**config.mk**
```make
export PLATFORM = ihp-sg13g2
export DESIGN_NAME = quad_decoder_flat
export DESIGN_NICKNAME = d
export VERILOG_FILES = /design/src/rtl/quad_decoder_if.sv /design/src/rtl/quad_decoder.sv /design/src/flat_wrapper.sv
export SDC_FILE = /design/constraint.sdc
export NUM_CORES = 1
export LEC_CHECK = 0
export ABC_CLOCK_PERIOD_IN_PS = 1970
export BUFFER_PORTS_ARGS = -buffer_cell sg13g2_buf_4
export CORE_AREA = 20 20 83 86
export DETAILED_ROUTE_END_ITERATION = 8
export DIE_AREA = 0 0 103 106
export PLACE_DENSITY = 0.55
export SETUP_SLACK_MARGIN = 0.05
export SLEW_MARGIN = 30
export SYNTH_ARGS = -nofsm -noshare
export SYNTH_HDL_FRONTEND = slang
export SYNTH_SLANG_ARGS = --single-unit
```
**constraint.sdc**
```tcl
create_clock -name clk -period 1.97 [get_ports clk]
set_input_delay 0.0985 -clock clk [delete_from_list [all_inputs] [get_ports clk]]
set_output_delay 0.0985 -clock clk [all_outputs]
set_load 0.02 [all_outputs]
```
**src/rtl/quad_decoder_if.sv**
```systemverilog
// Increment/decrement command link from the quadrature decoder to the up/down counter.
// The decoder drives it through the master modport; the counter listens on slave.
interface quad_decoder_if;
  logic increment;
  logic decrement;

  modport master (output increment, output decrement);
  modport slave  (input  increment, input  decrement);
endinterface

```
**src/rtl/quad_decoder.sv**
```systemverilog
// x4 quadrature decoder: 2-flop synchronizer, optional glitch filter (QUAD_FILTER_EN), step/error FSM.
// Emits one-cycle increment/decrement pulses and a saturating tally of illegal two-phase jumps.
module quad_decoder #(
  parameter int FILTER_LEN = 3
) (
  input  logic           clk,
  input  logic           reset,
  input  logic           a,
  input  logic           b,
  quad_decoder_if.master step,
  output logic           error,
  output logic           dir,
  output logic [3:0]     err_cnt
);

  typedef enum logic {INIT, TRACK} state_t;
  typedef enum logic [1:0] {STEP_NONE, STEP_FWD, STEP_REV, STEP_ERR} step_t;

  state_t     state;
  logic [1:0] init_cnt;
  logic [1:0] pair_p0;
  logic [1:0] pair_p1;
  logic [1:0] accepted;
  logic [1:0] prev;
  logic       inc_q;
  logic       dec_q;

  if (FILTER_LEN < 1 || FILTER_LEN > 15) begin : g_bad_filter_len
    $error("quad_decoder: FILTER_LEN must lie in 1..15");
  end

  // Classify a transition of the {a,b} pair on the 00-01-11-10 cycle.
  function automatic step_t classify(input logic [1:0] from, input logic [1:0] to);
    step_t kind;
    kind = STEP_ERR;
    if (from == to) begin
      kind = STEP_NONE;
    end else begin
      case ({from, to})
        4'b00_01, 4'b01_11, 4'b11_10, 4'b10_00: kind = STEP_FWD;
        4'b00_10, 4'b10_11, 4'b11_01, 4'b01_00: kind = STEP_REV;
        default:                                kind = STEP_ERR;
      endcase
    end
    return kind;
  endfunction

  function automatic logic [3:0] sat_inc(input logic [3:0] v);
    return (v == 4'hF) ? v : v + 4'd1;
  endfunction

  // Stage p0/p1: two-flop synchronizer for both phases.
  always_ff @(posedge clk or negedge reset) begin
    if (!reset) begin
      pair_p0 <= 2'b00;
      pair_p1 <= 2'b00;
    end else begin
      pair_p0 <= {a, b};
      pair_p1 <= pair_p0;
    end
  end

`ifdef QUAD_FILTER_EN
  localparam logic [3:0] FLT_LAST = 4'(FILTER_LEN - 1);

  logic [1:0] flt_acc;
  logic [3:0] flt_cnt [2];

  // Filter stage: a phase must differ from its accepted level for FILTER_LEN
  // consecutive cycles. During INIT the filter simply follows the synchronizer
  // so the level present at reset release is taken as the starting point.
  always_ff @(posedge clk or negedge reset) begin
    if (!reset) begin
      flt_acc    <= 2'b00;
      flt_cnt[0] <= 4'd0;
      flt_cnt[1] <= 4'd0;
    end else if (state == INIT) begin
      flt_acc    <= pair_p1;
      flt_cnt[0] <= 4'd0;
      flt_cnt[1] <= 4'd0;
    end else begin
      for (int i = 0; i < 2; i++) begin
        if (pair_p1[i] == flt_acc[i]) begin
          flt_cnt[i] <= 4'd0;
        end else if (flt_cnt[i] == FLT_LAST) begin
          flt_acc[i] <= pair_p1[i];
          flt_cnt[i] <= 4'd0;
        end else begin
          flt_cnt[i] <= flt_cnt[i] + 4'd1;
        end
      end
    end
  end

  assign accepted = flt_acc;
`else
  assign accepted = pair_p1;
`endif

  // Decode stage: compare accepted pair with prev; all outputs registered here.
  always_ff @(posedge clk or negedge reset) begin
    if (!reset) begin
      state    <= INIT;
      init_cnt <= 2'd0;
      prev     <= 2'b00;
      inc_q    <= 1'b0;
      dec_q    <= 1'b0;
      error    <= 1'b0;
      dir      <= 1'b0;
      err_cnt  <= 4'd0;
    end else begin
      inc_q <= 1'b0;
      dec_q <= 1'b0;
      error <= 1'b0;
      case (state)
        INIT: begin
          if (init_cnt == 2'd2) begin
            prev  <= pair_p1;
            state <= TRACK;
          end else begin
            init_cnt <= init_cnt + 2'd1;
          end
        end
        TRACK: begin
          prev <= accepted;
          case (classify(prev, accepted))
            STEP_FWD: begin
              inc_q <= 1'b1;
              dir   <= 1'b1;
            end
            STEP_REV: begin
              dec_q <= 1'b1;
              dir   <= 1'b0;
            end
            STEP_ERR: begin
              error   <= 1'b1;
              err_cnt <= sat_inc(err_cnt);
            end
            default: ;
          endcase
        end
        default: state <= INIT;
      endcase
    end
  end

  assign step.increment = inc_q;
  assign step.decrement = dec_q;

endmodule

```
**src/flat_wrapper.sv**
```systemverilog
// flat-port wrapper written by rule: the top's interface ports become plain ports
module quad_decoder_flat 
#(
  parameter int FILTER_LEN = 3
)
  (clk, reset, a, b, error, dir, err_cnt, step_increment, step_decrement);
  quad_decoder_if step_i ();
  input  logic clk;
  input  logic reset;
  input  logic a;
  input  logic b;
  output logic error;
  output logic dir;
  output logic [3:0] err_cnt;
  output wire logic [$bits(step_i.increment)-1:0] step_increment;
  output wire logic [$bits(step_i.decrement)-1:0] step_decrement;
  assign step_increment = step_i.increment;
  assign step_decrement = step_i.decrement;
  quad_decoder #(.FILTER_LEN(FILTER_LEN)) u_core (.clk(clk), .reset(reset), .a(a), .b(b), .step(step_i), .error(error), .dir(dir), .err_cnt(err_cnt));
endmodule
```
==> After elaboration in Yosys (flattened, before gate mapping) <==
Memories as Yosys holds them, arrays and structs flattened.
Index checks and enable logic that the tools add are counted.
{ "classes": {"n_mux": 13, "addsub": 2, "n_eq_ne": 7, "n_reduce_logical": 4, "bitwise_logic": 3} }
{ "op_table": {"columns": ["operator", "count"], "rows": [
  ["1-bit 2-to-1 mux", 8],
  ["2-bit == test, second input constant", 3],
  ["2-bit 2-to-1 mux", 3],
  ["4-bit by 1-bit adder with 4-bit output, second input constant", 1],
  ["4-bit == test, second input constant", 1],
  ["2-bit case mux with 2 select lines", 1],
  ["2-bit AND reduction", 2],
  ["1-bit inverter", 3],
  ["3-bit AND reduction", 1],
  ["2-bit by 1-bit adder with 2-bit output, second input constant", 1],
  ["2-bit by 1-bit == test with 1-bit output, second input constant", 1],
  ["2-bit == test", 1],
  ["2-bit by 1-bit inequality test with 1-bit output, second input constant", 1],
  ["1-bit case mux with 2 select lines", 1],
  ["2-bit nonzero test", 1]
]} }
{ "totals": {"in_bits": 4, "rom_bits": 32, "n_memories": 1, "regBits": 17, "out_inout_bits": 8} }
{ "memory_table": {"columns": ["name", "words", "word_bits", "read_ports", "rd_ports_with_merged_regs", "wr", "line_no", "rtl"], "rows": [
  ["(name not given)", 16, 2, 1, 0, 0, "quad_decoder.sv:39", "case ({from, to})"]
]} }

==> Logic depth before layout (Yosys ltp) <==
Gate-level depths: netlist of run 1.
{ "depth": {"depth_word": 6, "ltp_mapped": 3, "depth_no_buf": 3} }

==> Least setup slack after synthesis of run 1 <==
No wires, ideal clock.
{ "synth_path": {"path_kind": "flip-flop to flip-flop", "from": "register u_core.pair_p1[1] (netlist: u_core.accepted[1])", "to": "register u_core.err_cnt[2]", "slack_ns": 1.178, "stages_incl_launch_ff": 4, "arrival_ns": 0.670, "path_cell_list": "dfrbpq_1 xnor2_1 nor4_2 mux2_1"} }
{ "synth_via": {"elab_chain_len": 5, "elab_cells_between_ends": 6} }
{ "synth_lines": {"columns": ["item", "line_no", "rtl"], "rows": [
  ["start, declared", "quad_decoder.sv:22", "logic [1:0] pair_p1;"],
  ["start signal, assigned", "quad_decoder.sv:59", "pair_p1 <= pair_p0;"],
  ["memory 16 x 2 bit / 2-bit == test (equally long branches)", null, null],
  ["2-bit 2-to-1 mux *", "quad_decoder.sv:36", "if (from == to) begin"],
  ["2-bit 2-to-1 mux *", "quad_decoder.sv:115", "case (state)"],
  ["2-bit == test *", "quad_decoder.sv:126", "case (classify(prev, accepted))"],
  ["3-bit AND reduction (no line) *", null, null],
  ["end signal, assigned", "quad_decoder.sv:137", "err_cnt <= sat_inc(err_cnt);"],
  ["end, declared", "quad_decoder.sv:13", "output logic [3:0] err_cnt"]
]} }
Mark *: on every way between the ends. The rest lies on a longest branch, timed or not. The select of a mux whose other input is x is not followed.
A chain may end at the register's enable or synchronous reset.

==> Worst setup path in the final report of run 1 <==
Same ends and word-level chain as after synthesis.

==> out/qor_table.md, run 1 <==
| Result | Reported | Unit |
|:---|:---|:---|
| Largest cells by area after synthesis | sg13g2_dfrbpq_1 68%, sg13g2_xnor2_1 4.7%, sg13g2_mux2_1 4.4% | - |
| Cell type group with the largest total delay on the critical path | flip-flops | - |
| Global route total overflow | 0 | - |
| Aggregate routed wire length | 1.57 | mm |
| Most area-hungry cell type in the Yosys netlist | sg13g2_dfrbpq_1 | - |
| Fin Clk Skew | 0.00425 | ns |
| Count of input and output buffers | 11 | - |
| Number of warning messages in the yosys log | 1 | - |
| Share of Yosys cell area claimed by the top area cell type | 68.0 | % |
| Class of the most critical setup path | reg2reg | - |
| Pins over their fanout limit | 0 | - |
| Crit path DAT | 0.92 | ns |
| Aggregate negative setup slack | 0 | ns |
| Average via count per standard cell | 5.35 | - |
| Category of the worst setup path launch point | flop | - |
| Post-DP HPWL | 1.16 | mm |
| Final antenna-violating net count | 0 | - |
| Deepest clock path buffer count | 2 | - |
| Wire length of the first global-routing pass | 2.77 | mm |
| Synthesized netlist cell count | 52 | - |
| Synth cell count leaders | 17 x sg13g2_dfrbpq_1, 8 x sg13g2_inv_1, 4 x sg13g2_xnor2_1 | - |
| Area added between synthesis and finish | 21.9 | % |
| Share of synthesized area occupied by flip-flops and latches | 68.0 | % |
| Buffers and inverters on the worst path | 0 | - |
| Number of inserted diodes | 0 | - |
| Total routing usage reported by global routing | 2.49 | % |
| Pin count of the biggest net entering global routing | 9 | - |
| Std-Cell Core Area | 3770 | sq um |
| Register bit total from synthesis | 17 | - |
| Max Cap Violations | 0 | - |
| Category of the worst setup path capture point | flop | - |
| Final worst hold slack | 0.0948 | ns |
| Overall via count from detail_route | 401 | - |
| Most frequent cell after synthesis | sg13g2_dfrbpq_1 | - |
| Transition time of the tightest slew-check pin | 0.214 | ns |
| Die boundary width | 103 | um |
| Ports placed on the boundary | 12 | - |
| Total number of placement rows | 16 | - |
| Wire per inst | 20.9 | um |
| Final weighted congestion of routability-driven global placement | 0.483 | - |
| Delay of the slowest cell on the worst path | 0.21 | ns |
| Cell leakage power | 0.151 | uW |
| Count of buffers added by post-CTS timing repair for setup | 0 | - |
| Maximum level of the CTS H-tree | 2 | - |
| Number of antenna violations at the first check in global routing | 0 | - |
| Die Height | 106 | um |
| Tap cell count | 0 | - |
| Worst ir drop on vdd | 3530 | uV |
| Number of hold-slack violations in the final timing report | 0 | - |
| Starting utilization of the core area | 32.5 | % |
| PD cells | 570 | nW/um^2 |
| Vias in the first global route | 462 | - |
| Fill cells | 233 | - |
| Count of routing violations after the opening detailed-route iteration | 12 | - |
| Worst-path clk slew | 0.05 | ns |
| Drt pass-1 iters | 4 | - |
| Total Die Area | 10900 | sq um |
| Required time reported for the critical path endpoint | 2.04 | ns |
| Number of clock sinks | 17 | - |
| Standard cell with the maximum stage delay on the critical path | sg13g2_dfrbpq_1 | - |
| Number of library cell types mapped by synthesis | 20 | - |
| Hold Buf Count CTS | 2 | - |
| Post-synth net total | 56 | - |
| Clock tree from TritonCTS | done | - |
| Main synth FF type | sg13g2_dfrbpq_1 | - |
| Run status | complete, no violations | - |
| Minimum clock period | 0.851 | ns |
| Post-detailed-route DRC marker count | 0 | - |
| Skew-Pair Late Insertion Delay | 0.18 | ns |
| Ratio of cells with drive above 1 in the final layout | 26.7 | % |
| Max-Slew Margin vs Limit | 91.4 | % |
| Crit path cell chain | xnor2_1, nor4_2, mux2_1 | - |
| Post-cts sizing count | 0 | - |
| Endpoints failing setup | 0 | - |
| Final layout net count | 78 | - |
| Critical-path maximum fanout | 4 | - |
| Min-delay worst type | in2async | - |
| Fmax | 1180 | MHz |
| Clock Tree Root | sg13g2_buf_2 | - |
| Mapped Avg Cell Area | 23.6 | sq um |
| Fin crit share | 43.2 | % |
| Total count of max-transition violations in the final report | 0 | - |
| Netlist Area Pre-Place | 1220 | sq um |
| Unrepaired setup endpoints after global routing | false | - |
| Minimum setup slack among reg-to-reg paths | 1.12 | ns |
| Total CTS buffers | 5 | - |
## cell families (layout without fill, tap and decap cells)
kind of cell | Yosys count | count (layout) | share of synthesized area (%)
flops | 17 | 17 | 68.0
simple gates | 12 | 12 | 11.4
buf+inv | 8 | 31 | 3.56
compound gates | 6 | 6 | 5.04
xor+xnor | 5 | 5 | 5.93
mux | 4 | 4 | 6.07
## placed cells by master (no fill, tap or decap)
cell type and count:
sg13g2_nor4_2 1, sg13g2_or3_1 1, sg13g2_and2_1 1, sg13g2_mux2_1 3, sg13g2_dlygate4sd3_1 2, sg13g2_xnor2_1 4, sg13g2_buf_4 11, sg13g2_nor3_1 1
sg13g2_nor4_1 1, sg13g2_o21ai_1 2, sg13g2_and3_1 1, sg13g2_nand3_1 1, sg13g2_xor2_1 1, sg13g2_nand2_1 2, sg13g2_or3_2 1, sg13g2_nand2b_1 1
sg13g2_a21oi_1 2, sg13g2_buf_1 2, sg13g2_mux2_2 1, sg13g2_buf_2 5, sg13g2_inv_1 11, sg13g2_nor3_2 1, sg13g2_a21o_1 2, sg13g2_dfrbpq_1 17
## final timing paths
check	from	end	cells past startpoint
worst max-delay path	u_core.accepted[1]	u_core.err_cnt[2]	3
worst min-delay path	reset	u_core.pair_p0[0]	1
worst max register to register	u_core.accepted[1]	u_core.err_cnt[2]	3
worst min register to register	u_core.pair_p0[1]	u_core.accepted[1]	0
max in group asynchronous	reset	u_core.error	3
min in group clk	u_core.pair_p0[1]	u_core.accepted[1]	0
## report_power, final
part / switching (uW) / internal [uW]
clock network: 73.7 / 54.9
logic: 77.1 / 95.0
registers: 29.6 / 520
total: 180 / 670
## worst register-to-register path, stage delays in order, from the launching register on
cell	delay, ns
sg13g2_dfrbpq_1	0.21
sg13g2_xnor2_1	0.18
sg13g2_nor4_2	0.17
sg13g2_mux2_1	0.18
## layer usage
layer   track usage (%)  up-vias  routed length (um)  share of wire (%)
Metal1                -      230                   -                  -
Metal3             4.51        2                 744                 47
Metal5                0        -                   0                  0
Metal4                0        0                   6               0.38
Metal2             5.56      169                 817                 52
## sequential cells by signal (all words and copies together), names as in the netlist
signal and flops:
u_core.state 1, u_core.err_cnt 4, u_core.pair_p0 2, u_core.error 1, u_core.step.increment 1, u_core.init_cnt 2
u_core.accepted 2, u_core.dir 1, u_core.prev 2, u_core.step.decrement 1
## area by class of cell
type                    instances  area (sq um)  share of cell area, %
flip-flops and latches         17           833                   55.8
multi-input cells              27           348                   23.3
repair buffers                 15           207                   13.9
clock buffers                   5          45.4                   3.04
inverters                       8          43.5                   2.92
clock inverters                 3          16.3                   1.09
## per-stage QoR
step | total power [uW] | worst slack (ns) | cells | instance area (sq um) | utilization [%]
2_1_floorplan | 647 | 1.18 | 52 | 1220 | -
4_1_cts | 864 | 1.11 | 75 | 1490 | 39.6
6_report | 851 | 1.12 | 75 | 1490 | 39.6
3_3_place_gp | 728 | 1.14 | 65 | 1400 | 37.1
3_5_place_dp | 730 | 1.13 | 65 | 1400 | 37.1
5_1_grt | 901 | 1.06 | 75 | 1490 | 39.6
No activity file was read; power rests on OpenSTA's default activity.
==> run 2: changes to the inputs <==
--- a/config.mk
+++ b/config.mk
@@ -5,7 +5,7 @@
 export SDC_FILE = /design/constraint.sdc
 export NUM_CORES = 1
 export LEC_CHECK = 0
-export ABC_CLOCK_PERIOD_IN_PS = 1970
+export ABC_CLOCK_PERIOD_IN_PS = 850
 export BUFFER_PORTS_ARGS = -buffer_cell sg13g2_buf_4
 export CORE_AREA = 20 20 83 86
 export DETAILED_ROUTE_END_ITERATION = 8
==> constraint.sdc (replaced) <==
create_clock -name clk -period 0.85 [get_ports clk]
set_input_delay 0.0425 -clock clk [delete_from_list [all_inputs] [get_ports clk]]
set_output_delay 0.0425 -clock clk [all_outputs]
set_load 0.02 [all_outputs]
==> run 2 against run 1 <==
Net effect:
- register-to-register slack got worse by 1.1 ns
- first-iteration DRC count fell by 33%
- core utilization rose by 2.0 points
- via count rose by 4.7%
- critical path depth rose by 1
- power rose by 140%
- sequential cell count did not move
- global-route usage rose by 0.13 points
==> out/qor_table.md, run 2 (synthesis gave the netlist of run 1 again) <==
| Result | Reported | Unit |
|:---|:---|:---|
| Average via count per standard cell | 5.12 | - |
| Detailed-routing wirelength on Metal2 | 934 | um |
| Total Die Area | 10900 | sq um |
| Fmax | 1220 | MHz |
| Run status | complete, no violations | - |
| Class of the most critical setup path | reg2reg | - |
| Final layout net count | 85 | - |
| Worst-case setup slack after placement | 0.0441 | ns |
| Max Cap Violations | 0 | - |
| Finished Cell Area | 1570 | sq um |
| Largest register FFs | 4 | - |
| Tap cell count | 0 | - |
| Metal4 WL | 9 | um |
| Starting utilization of the core area | 32.5 | % |
| Wire per inst | 21.4 | um |
| Unrepaired setup endpoints after global routing | true | - |
| Total number of placement rows | 16 | - |
| Worst-path clk slew | 0.06 | ns |
| Post-detailed-route DRC marker count | 0 | - |
| Post-layout utilization of the core | 41.6 | % |
| Register area | 836 | sq um |
| Die boundary width | 103 | um |
| Endpoints failing setup | 0 | - |
| Maximum level of the CTS H-tree | 2 | - |
| Pins over their fanout limit | 0 | - |
| R2R cell count | 4 | - |
| Aggregate negative setup slack | 0 | ns |
| Max-Slew Margin vs Limit | 92.4 | % |
| Number of clock sinks | 17 | - |
| Vias in the first global route | 466 | - |
| Deepest clock path buffer count | 2 | - |
| Register name with the most flops | u_core.err_cnt | - |
| Area of the multi-input gates | 368 | sq um |
| Highest routed layer | Metal4 | - |
| PD cells | 1280 | nW/um^2 |
| Fin crit share | 96.3 | % |
| Minimum clock period | 0.818 | ns |
| Beginning of the worst register-to-register path | u_core.accepted[0] | - |
| Ports placed on the boundary | 12 | - |
| Pin count of the biggest net entering global routing | 9 | - |
| Post-DP HPWL | 1.32 | mm |
| Category of the worst setup path capture point | flop | - |
| Final antenna-violating net count | 0 | - |
| Ratio of cells with drive above 1 in the final layout | 31.7 | % |
| Total count of max-transition violations in the final report | 0 | - |
| Std-Cell Core Area | 3770 | sq um |
| Number of antenna violations at the first check in global routing | 0 | - |
| Endpoint of the worst register-to-register path | u_core.err_cnt[1] | - |
| Count of input and output buffers | 11 | - |
| Crit path DAT | 0.89 | ns |
| Clock tree from TritonCTS | done | - |
| Required time reported for the critical path endpoint | 0.92 | ns |
| Placed insts | 69 | - |
| Total CTS buffers | 5 | - |
| Transition time of the tightest slew-check pin | 0.190 | ns |
| DP Area | 1430 | sq um |
| Fill cells | 241 | - |
| Global route total overflow | 0 | - |
| Total routing usage reported by global routing | 2.61 | % |
| Drt pass-1 iters | 2 | - |
| Clock Tree Root | sg13g2_buf_2 | - |
| Worst Setup Slack, final | 0.0317 | ns |
| Skew-Pair Late Insertion Delay | 0.19 | ns |
| Number of hold-slack violations in the final timing report | 0 | - |
| Minimum setup slack among reg-to-reg paths | 0.03 | ns |
| Fin Clk Skew | 0.00492 | ns |
| Area added between synthesis and finish | 28.1 | % |
| Aggregate routed wire length | 1.76 | mm |
| Wire length of the first global-routing pass | 2.85 | mm |
| Non-filler instance count after layout | 82 | - |
| Overall via count from detail_route | 420 | - |
| Category of the worst setup path launch point | flop | - |
| Leading cell type in the layout, fill and taps excluded | sg13g2_dfrbpq_1 | - |
| Cell leakage power | 0.144 | uW |
| Min-delay worst type | in2async | - |
| Final weighted congestion of routability-driven global placement | 0.480 | - |
| Most frequent cells in the layout | 15 x sg13g2_dfrbpq_1, 11 x sg13g2_inv_1, 11 x sg13g2_buf_4 | - |
| Worst ir drop on vdd | 8670 | uV |
| Die Height | 106 | um |
| Number of inserted diodes | 0 | - |
| Count of routing violations after the opening detailed-route iteration | 8 | - |
| Metal3 routed WL | 810 | um |
| Critical-path maximum fanout | 3 | - |
## run 2: critical path, cell delays in order (launching register included)
cell and delay, ns:
sg13g2_dfrbpq_1 0.19, sg13g2_xnor2_1 0.14, sg13g2_buf_1 0.10, sg13g2_nor3_2 0.09, sg13g2_mux2_1 0.18
## run 2: layout make-up
type / instances / area share (%)
multi-input combinational: 27 / 23.5
clock buffer: 5 / 2.89
timing repair buffer: 22 / 16.5
inverter: 8 / 2.77
sequential: 17 / 53.3
clock inverter: 3 / 1.04
## run 2: timing repair
item | CTS | global route
gates cloned | 0 | 0
hold buffers | 2 | 0
hold endpoints to repair | 2 | 0
setup buffers | 1 | 2
pin swaps | 1 | 4
endpoints found under the setup margin | 1 | 5
resized for setup | 0 | 5
## run 2: how the worst max path moves through the flow
stage / startpoint / to / slack, ns
final: u_core.accepted[0] / u_core.err_cnt[1] / 0.03
after CTS: u_core.prev[1] / u_core.err_cnt[2] / 0.03
after detailed placement: u_core.prev[0] / u_core.err_cnt[2] / 0.04
after global placement: u_core.accepted[1] / u_core.err_cnt[2] / 0.06
after floorplan: u_core.accepted[1] / u_core.err_cnt[2] / 0.06
after global routing: u_core.accepted[1] / u_core.err_cnt[2] / -0.009
## run 2: per-layer routing
layer,up-vias,track usage (%)
Metal1,245,-
Metal2,173,6.11
Metal3,2,4.54
Metal4,0,0
Metal5,-,0
## run 2: where the power goes
group	switching, uW	total [uW]	internal (uW)
clock network	174	301	127
logic	192	424	231
registers	70.0	1280	1210
total	437	2000	1570
## run 2: metrics by stage
stage	hold slack, ns	power (uW)
3_3_place_gp	0.135	1690
4_1_cts	0.0415	2010
2_1_floorplan	0.0747	1500
6_report	0.0500	2000
5_1_grt	0.0202	2110
3_5_place_dp	0.136	1700
==> run 3: changes to the inputs <==
--- a/config.mk
+++ b/config.mk
@@ -7,9 +7,9 @@
 export LEC_CHECK = 0
 export ABC_CLOCK_PERIOD_IN_PS = 850
 export BUFFER_PORTS_ARGS = -buffer_cell sg13g2_buf_4
-export CORE_AREA = 20 20 83 86
+export CORE_AREA = 18 18 81 84
 export DETAILED_ROUTE_END_ITERATION = 8
-export DIE_AREA = 0 0 103 106
+export DIE_AREA = 0 0 99 102
 export PLACE_DENSITY = 0.55
 export SETUP_SLACK_MARGIN = 0.05
 export SLEW_MARGIN = 30
==> run 3 against run 2 <==
Net effect:
- core utilization decreased by 2.6 points
- critical path type unchanged
- maximum frequency decreased by 0.25%
- first-iteration DRC count decreased by 50%
- routed wire length decreased by 4.8%
- cell count decreased by 1.2%
- sequential share of layout area increased by 0.25 points
- design area decreased by 0.46%
- via count increased by 2.9%
- combinational power about the same
- worst setup slack got worse by 0.0021 ns
- register-to-register slack about the same
- die area decreased by 7.5%
==> out/qor_table.md, run 3 (synthesis gave the netlist of run 1 again) <==
| Result | Reported | Unit |
|:---|:---|:---|
| Run status | complete, no violations | - |
| Wire length of the first global-routing pass | 2.78 | mm |
| Number of hold-slack violations in the final timing report | 0 | - |
| Number of antenna violations at the first check in global routing | 0 | - |
| Delay of the slowest cell on the worst path | 0.19 | ns |
| Worst-case setup slack after placement | 0.0447 | ns |
| Total Die Area | 10100 | sq um |
| Metal4 routing resource usage after global routing | 0 | % |
| Cell leakage power | 0.163 | uW |
| Tap cell count | 0 | - |
| Crit path cell chain | xnor2_1, nor4_2, mux2_1 | - |
| Unrepaired setup endpoints after global routing | true | - |
| Die Height | 102 | um |
| Leading cell type in the layout, fill and taps excluded | sg13g2_dfrbpq_1 | - |
| Fin Clk Skew | 0.00356 | ns |
| Number of clock sinks | 17 | - |
| Post-detailed-route DRC marker count | 0 | - |
| Standard cell with the maximum stage delay on the critical path | sg13g2_dfrbpq_2 | - |
| Count of input and output buffers | 11 | - |
| Std-Cell Core Area | 4010 | sq um |
| Critical-path maximum fanout | 4 | - |
| Post-DP HPWL | 1.22 | mm |
| Transition time of the tightest slew-check pin | 0.218 | ns |
| Clock tree from TritonCTS | done | - |
| Crit path DAT | 0.90 | ns |
| Average via count per standard cell | 5.33 | - |
| Max Cap Violations | 0 | - |
| Total CTS buffers | 5 | - |
| Busiest layer in global routing | Metal2 | - |
| PD cells | 1280 | nW/um^2 |
| Category of the worst setup path launch point | flop | - |
| Fin crit share | 96.5 | % |
| Starting utilization of the core area | 30.5 | % |
| Endpoints failing setup | 0 | - |
| Total routing usage reported by global routing | 2.77 | % |
| Class of the most critical setup path | reg2reg | - |
| Skew-Pair Late Insertion Delay | 0.19 | ns |
| Number of inserted diodes | 0 | - |
| Total count of max-transition violations in the final report | 0 | - |
| Worst ir drop on vdd | 7780 | uV |
| Category of the worst setup path capture point | flop | - |
| Worst Setup Slack, final | 0.0297 | ns |
| Minimum clock period | 0.820 | ns |
| Metal2 demand-to-capacity share in global routing | 6.06 | % |
| Final worst hold slack | 0.0267 | ns |
| Pin count of the biggest net entering global routing | 9 | - |
| Largest register FFs | 4 | - |
| Aggregate routed wire length | 1.67 | mm |
| Total number of placement rows | 17 | - |
| Die boundary width | 99 | um |
| Beginning of the critical path | u_core.prev[1] | - |
| Overall via count from detail_route | 432 | - |
| Clock Tree Root | sg13g2_buf_2 | - |
| Global route total overflow | 0 | - |
| Pins over their fanout limit | 0 | - |
| Drt pass-1 iters | 3 | - |
| Ratio of cells with drive above 1 in the final layout | 32.1 | % |
| Fmax | 1220 | MHz |
| Final layout net count | 84 | - |
| Worst-path clk slew | 0.05 | ns |
| Final antenna-violating net count | 0 | - |
| Deepest clock path buffer count | 2 | - |
| Min-delay worst type | in2async | - |
| Ports placed on the boundary | 12 | - |
| Routing usage on Metal3 | 5.09 | % |
| Required time reported for the critical path endpoint | 0.93 | ns |
| Beginning of the worst register-to-register path | u_core.prev[1] | - |
| Most frequent cells in the layout | 15 x sg13g2_dfrbpq_1, 11 x sg13g2_inv_1, 11 x sg13g2_buf_4 | - |
| Vias in the first global route | 471 | - |
| Final weighted congestion of routability-driven global placement | 0.475 | - |
| Count of routing violations after the opening detailed-route iteration | 4 | - |
| Register name with the most flops | u_core.err_cnt | - |
| Area added between synthesis and finish | 27.6 | % |
| Maximum level of the CTS H-tree | 2 | - |
| Wire per inst | 20.6 | um |
| Max-Slew Margin vs Limit | 91.3 | % |
==> run 3: changes by cell type in the layout (fill, tap and decap cells not counted) <==
cell	before	now
sg13g2_buf_1	8	7
==> run 3: path summary, 6_finish.rpt <==
kind	depth (start not counted)	slack [ns]	end
worst max-delay path	3	0.03	u_core.err_cnt[2]
worst min-delay path	1	0.03	u_core.pair_p0[0]
worst max register to register	3	0.03	u_core.err_cnt[2]
worst min register to register	0	0.20	u_core.accepted[1]
max in group asynchronous	2	0.54	u_core.dir
min in group clk	0	0.20	u_core.accepted[1]
==> run 3: timing repair <==
item / 4_1_cts / 5_1_grt
hold buffers: 2 / 0
pin swaps: 0 / 7
resized for setup: 0 / 5
endpoints found under the hold margin: 2 / 0
setup buffers: 0 / 2
endpoints found under the setup margin: 1 / 5
==> run 3: area by class of cell <==
cell class / instances / area (sq um)
clock inverters: 3 / 16.3
repair buffers: 21 / 252
multi-input cells: 27 / 368
fillers: 249 / 2450
inverters: 8 / 43.5
clock buffers: 5 / 45.4
flip-flops and latches: 17 / 836
==> run 3: report_power, final <==
group | internal (uW) | total [uW] | switching, uW
Combinational | 235 | 427 | 192
Sequential | 1210 | 1280 | 69.5
Clock | 127 | 299 | 172
==> run 3: metal layers <==
layer,routed length (um),part of all wire (%)
Metal4,15,0.90
Metal5,0,0
Metal3,778,47
Metal2,876,52
==> run 3: worst max-delay path, delay by kind of cell (launching register included) <==
kind	cells	cell delay, ns
flops	1	0.19
mux	1	0.18
simple gates	1	0.17
xor+xnor	1	0.16
==> run 3: per-stage QoR <==
| stage | instance area [sq um] | total power (uW) | instances | utilization, % | TNS, ns |
|---|---|---|---|---|---|
| after detailed placement | 1430 | 1700 | 69 | 35.7 | 0 |
| final | 1560 | 2000 | 81 | 39.0 | 0 |
| after CTS | 1520 | 2000 | 79 | 38.0 | 0 |
| after global placement | 1430 | 1690 | 69 | 35.7 | 0 |
| after floorplan | 1220 | 1500 | 52 | - | 0 |
| after global routing | 1560 | 2100 | 81 | 39.0 | -0.0285 |
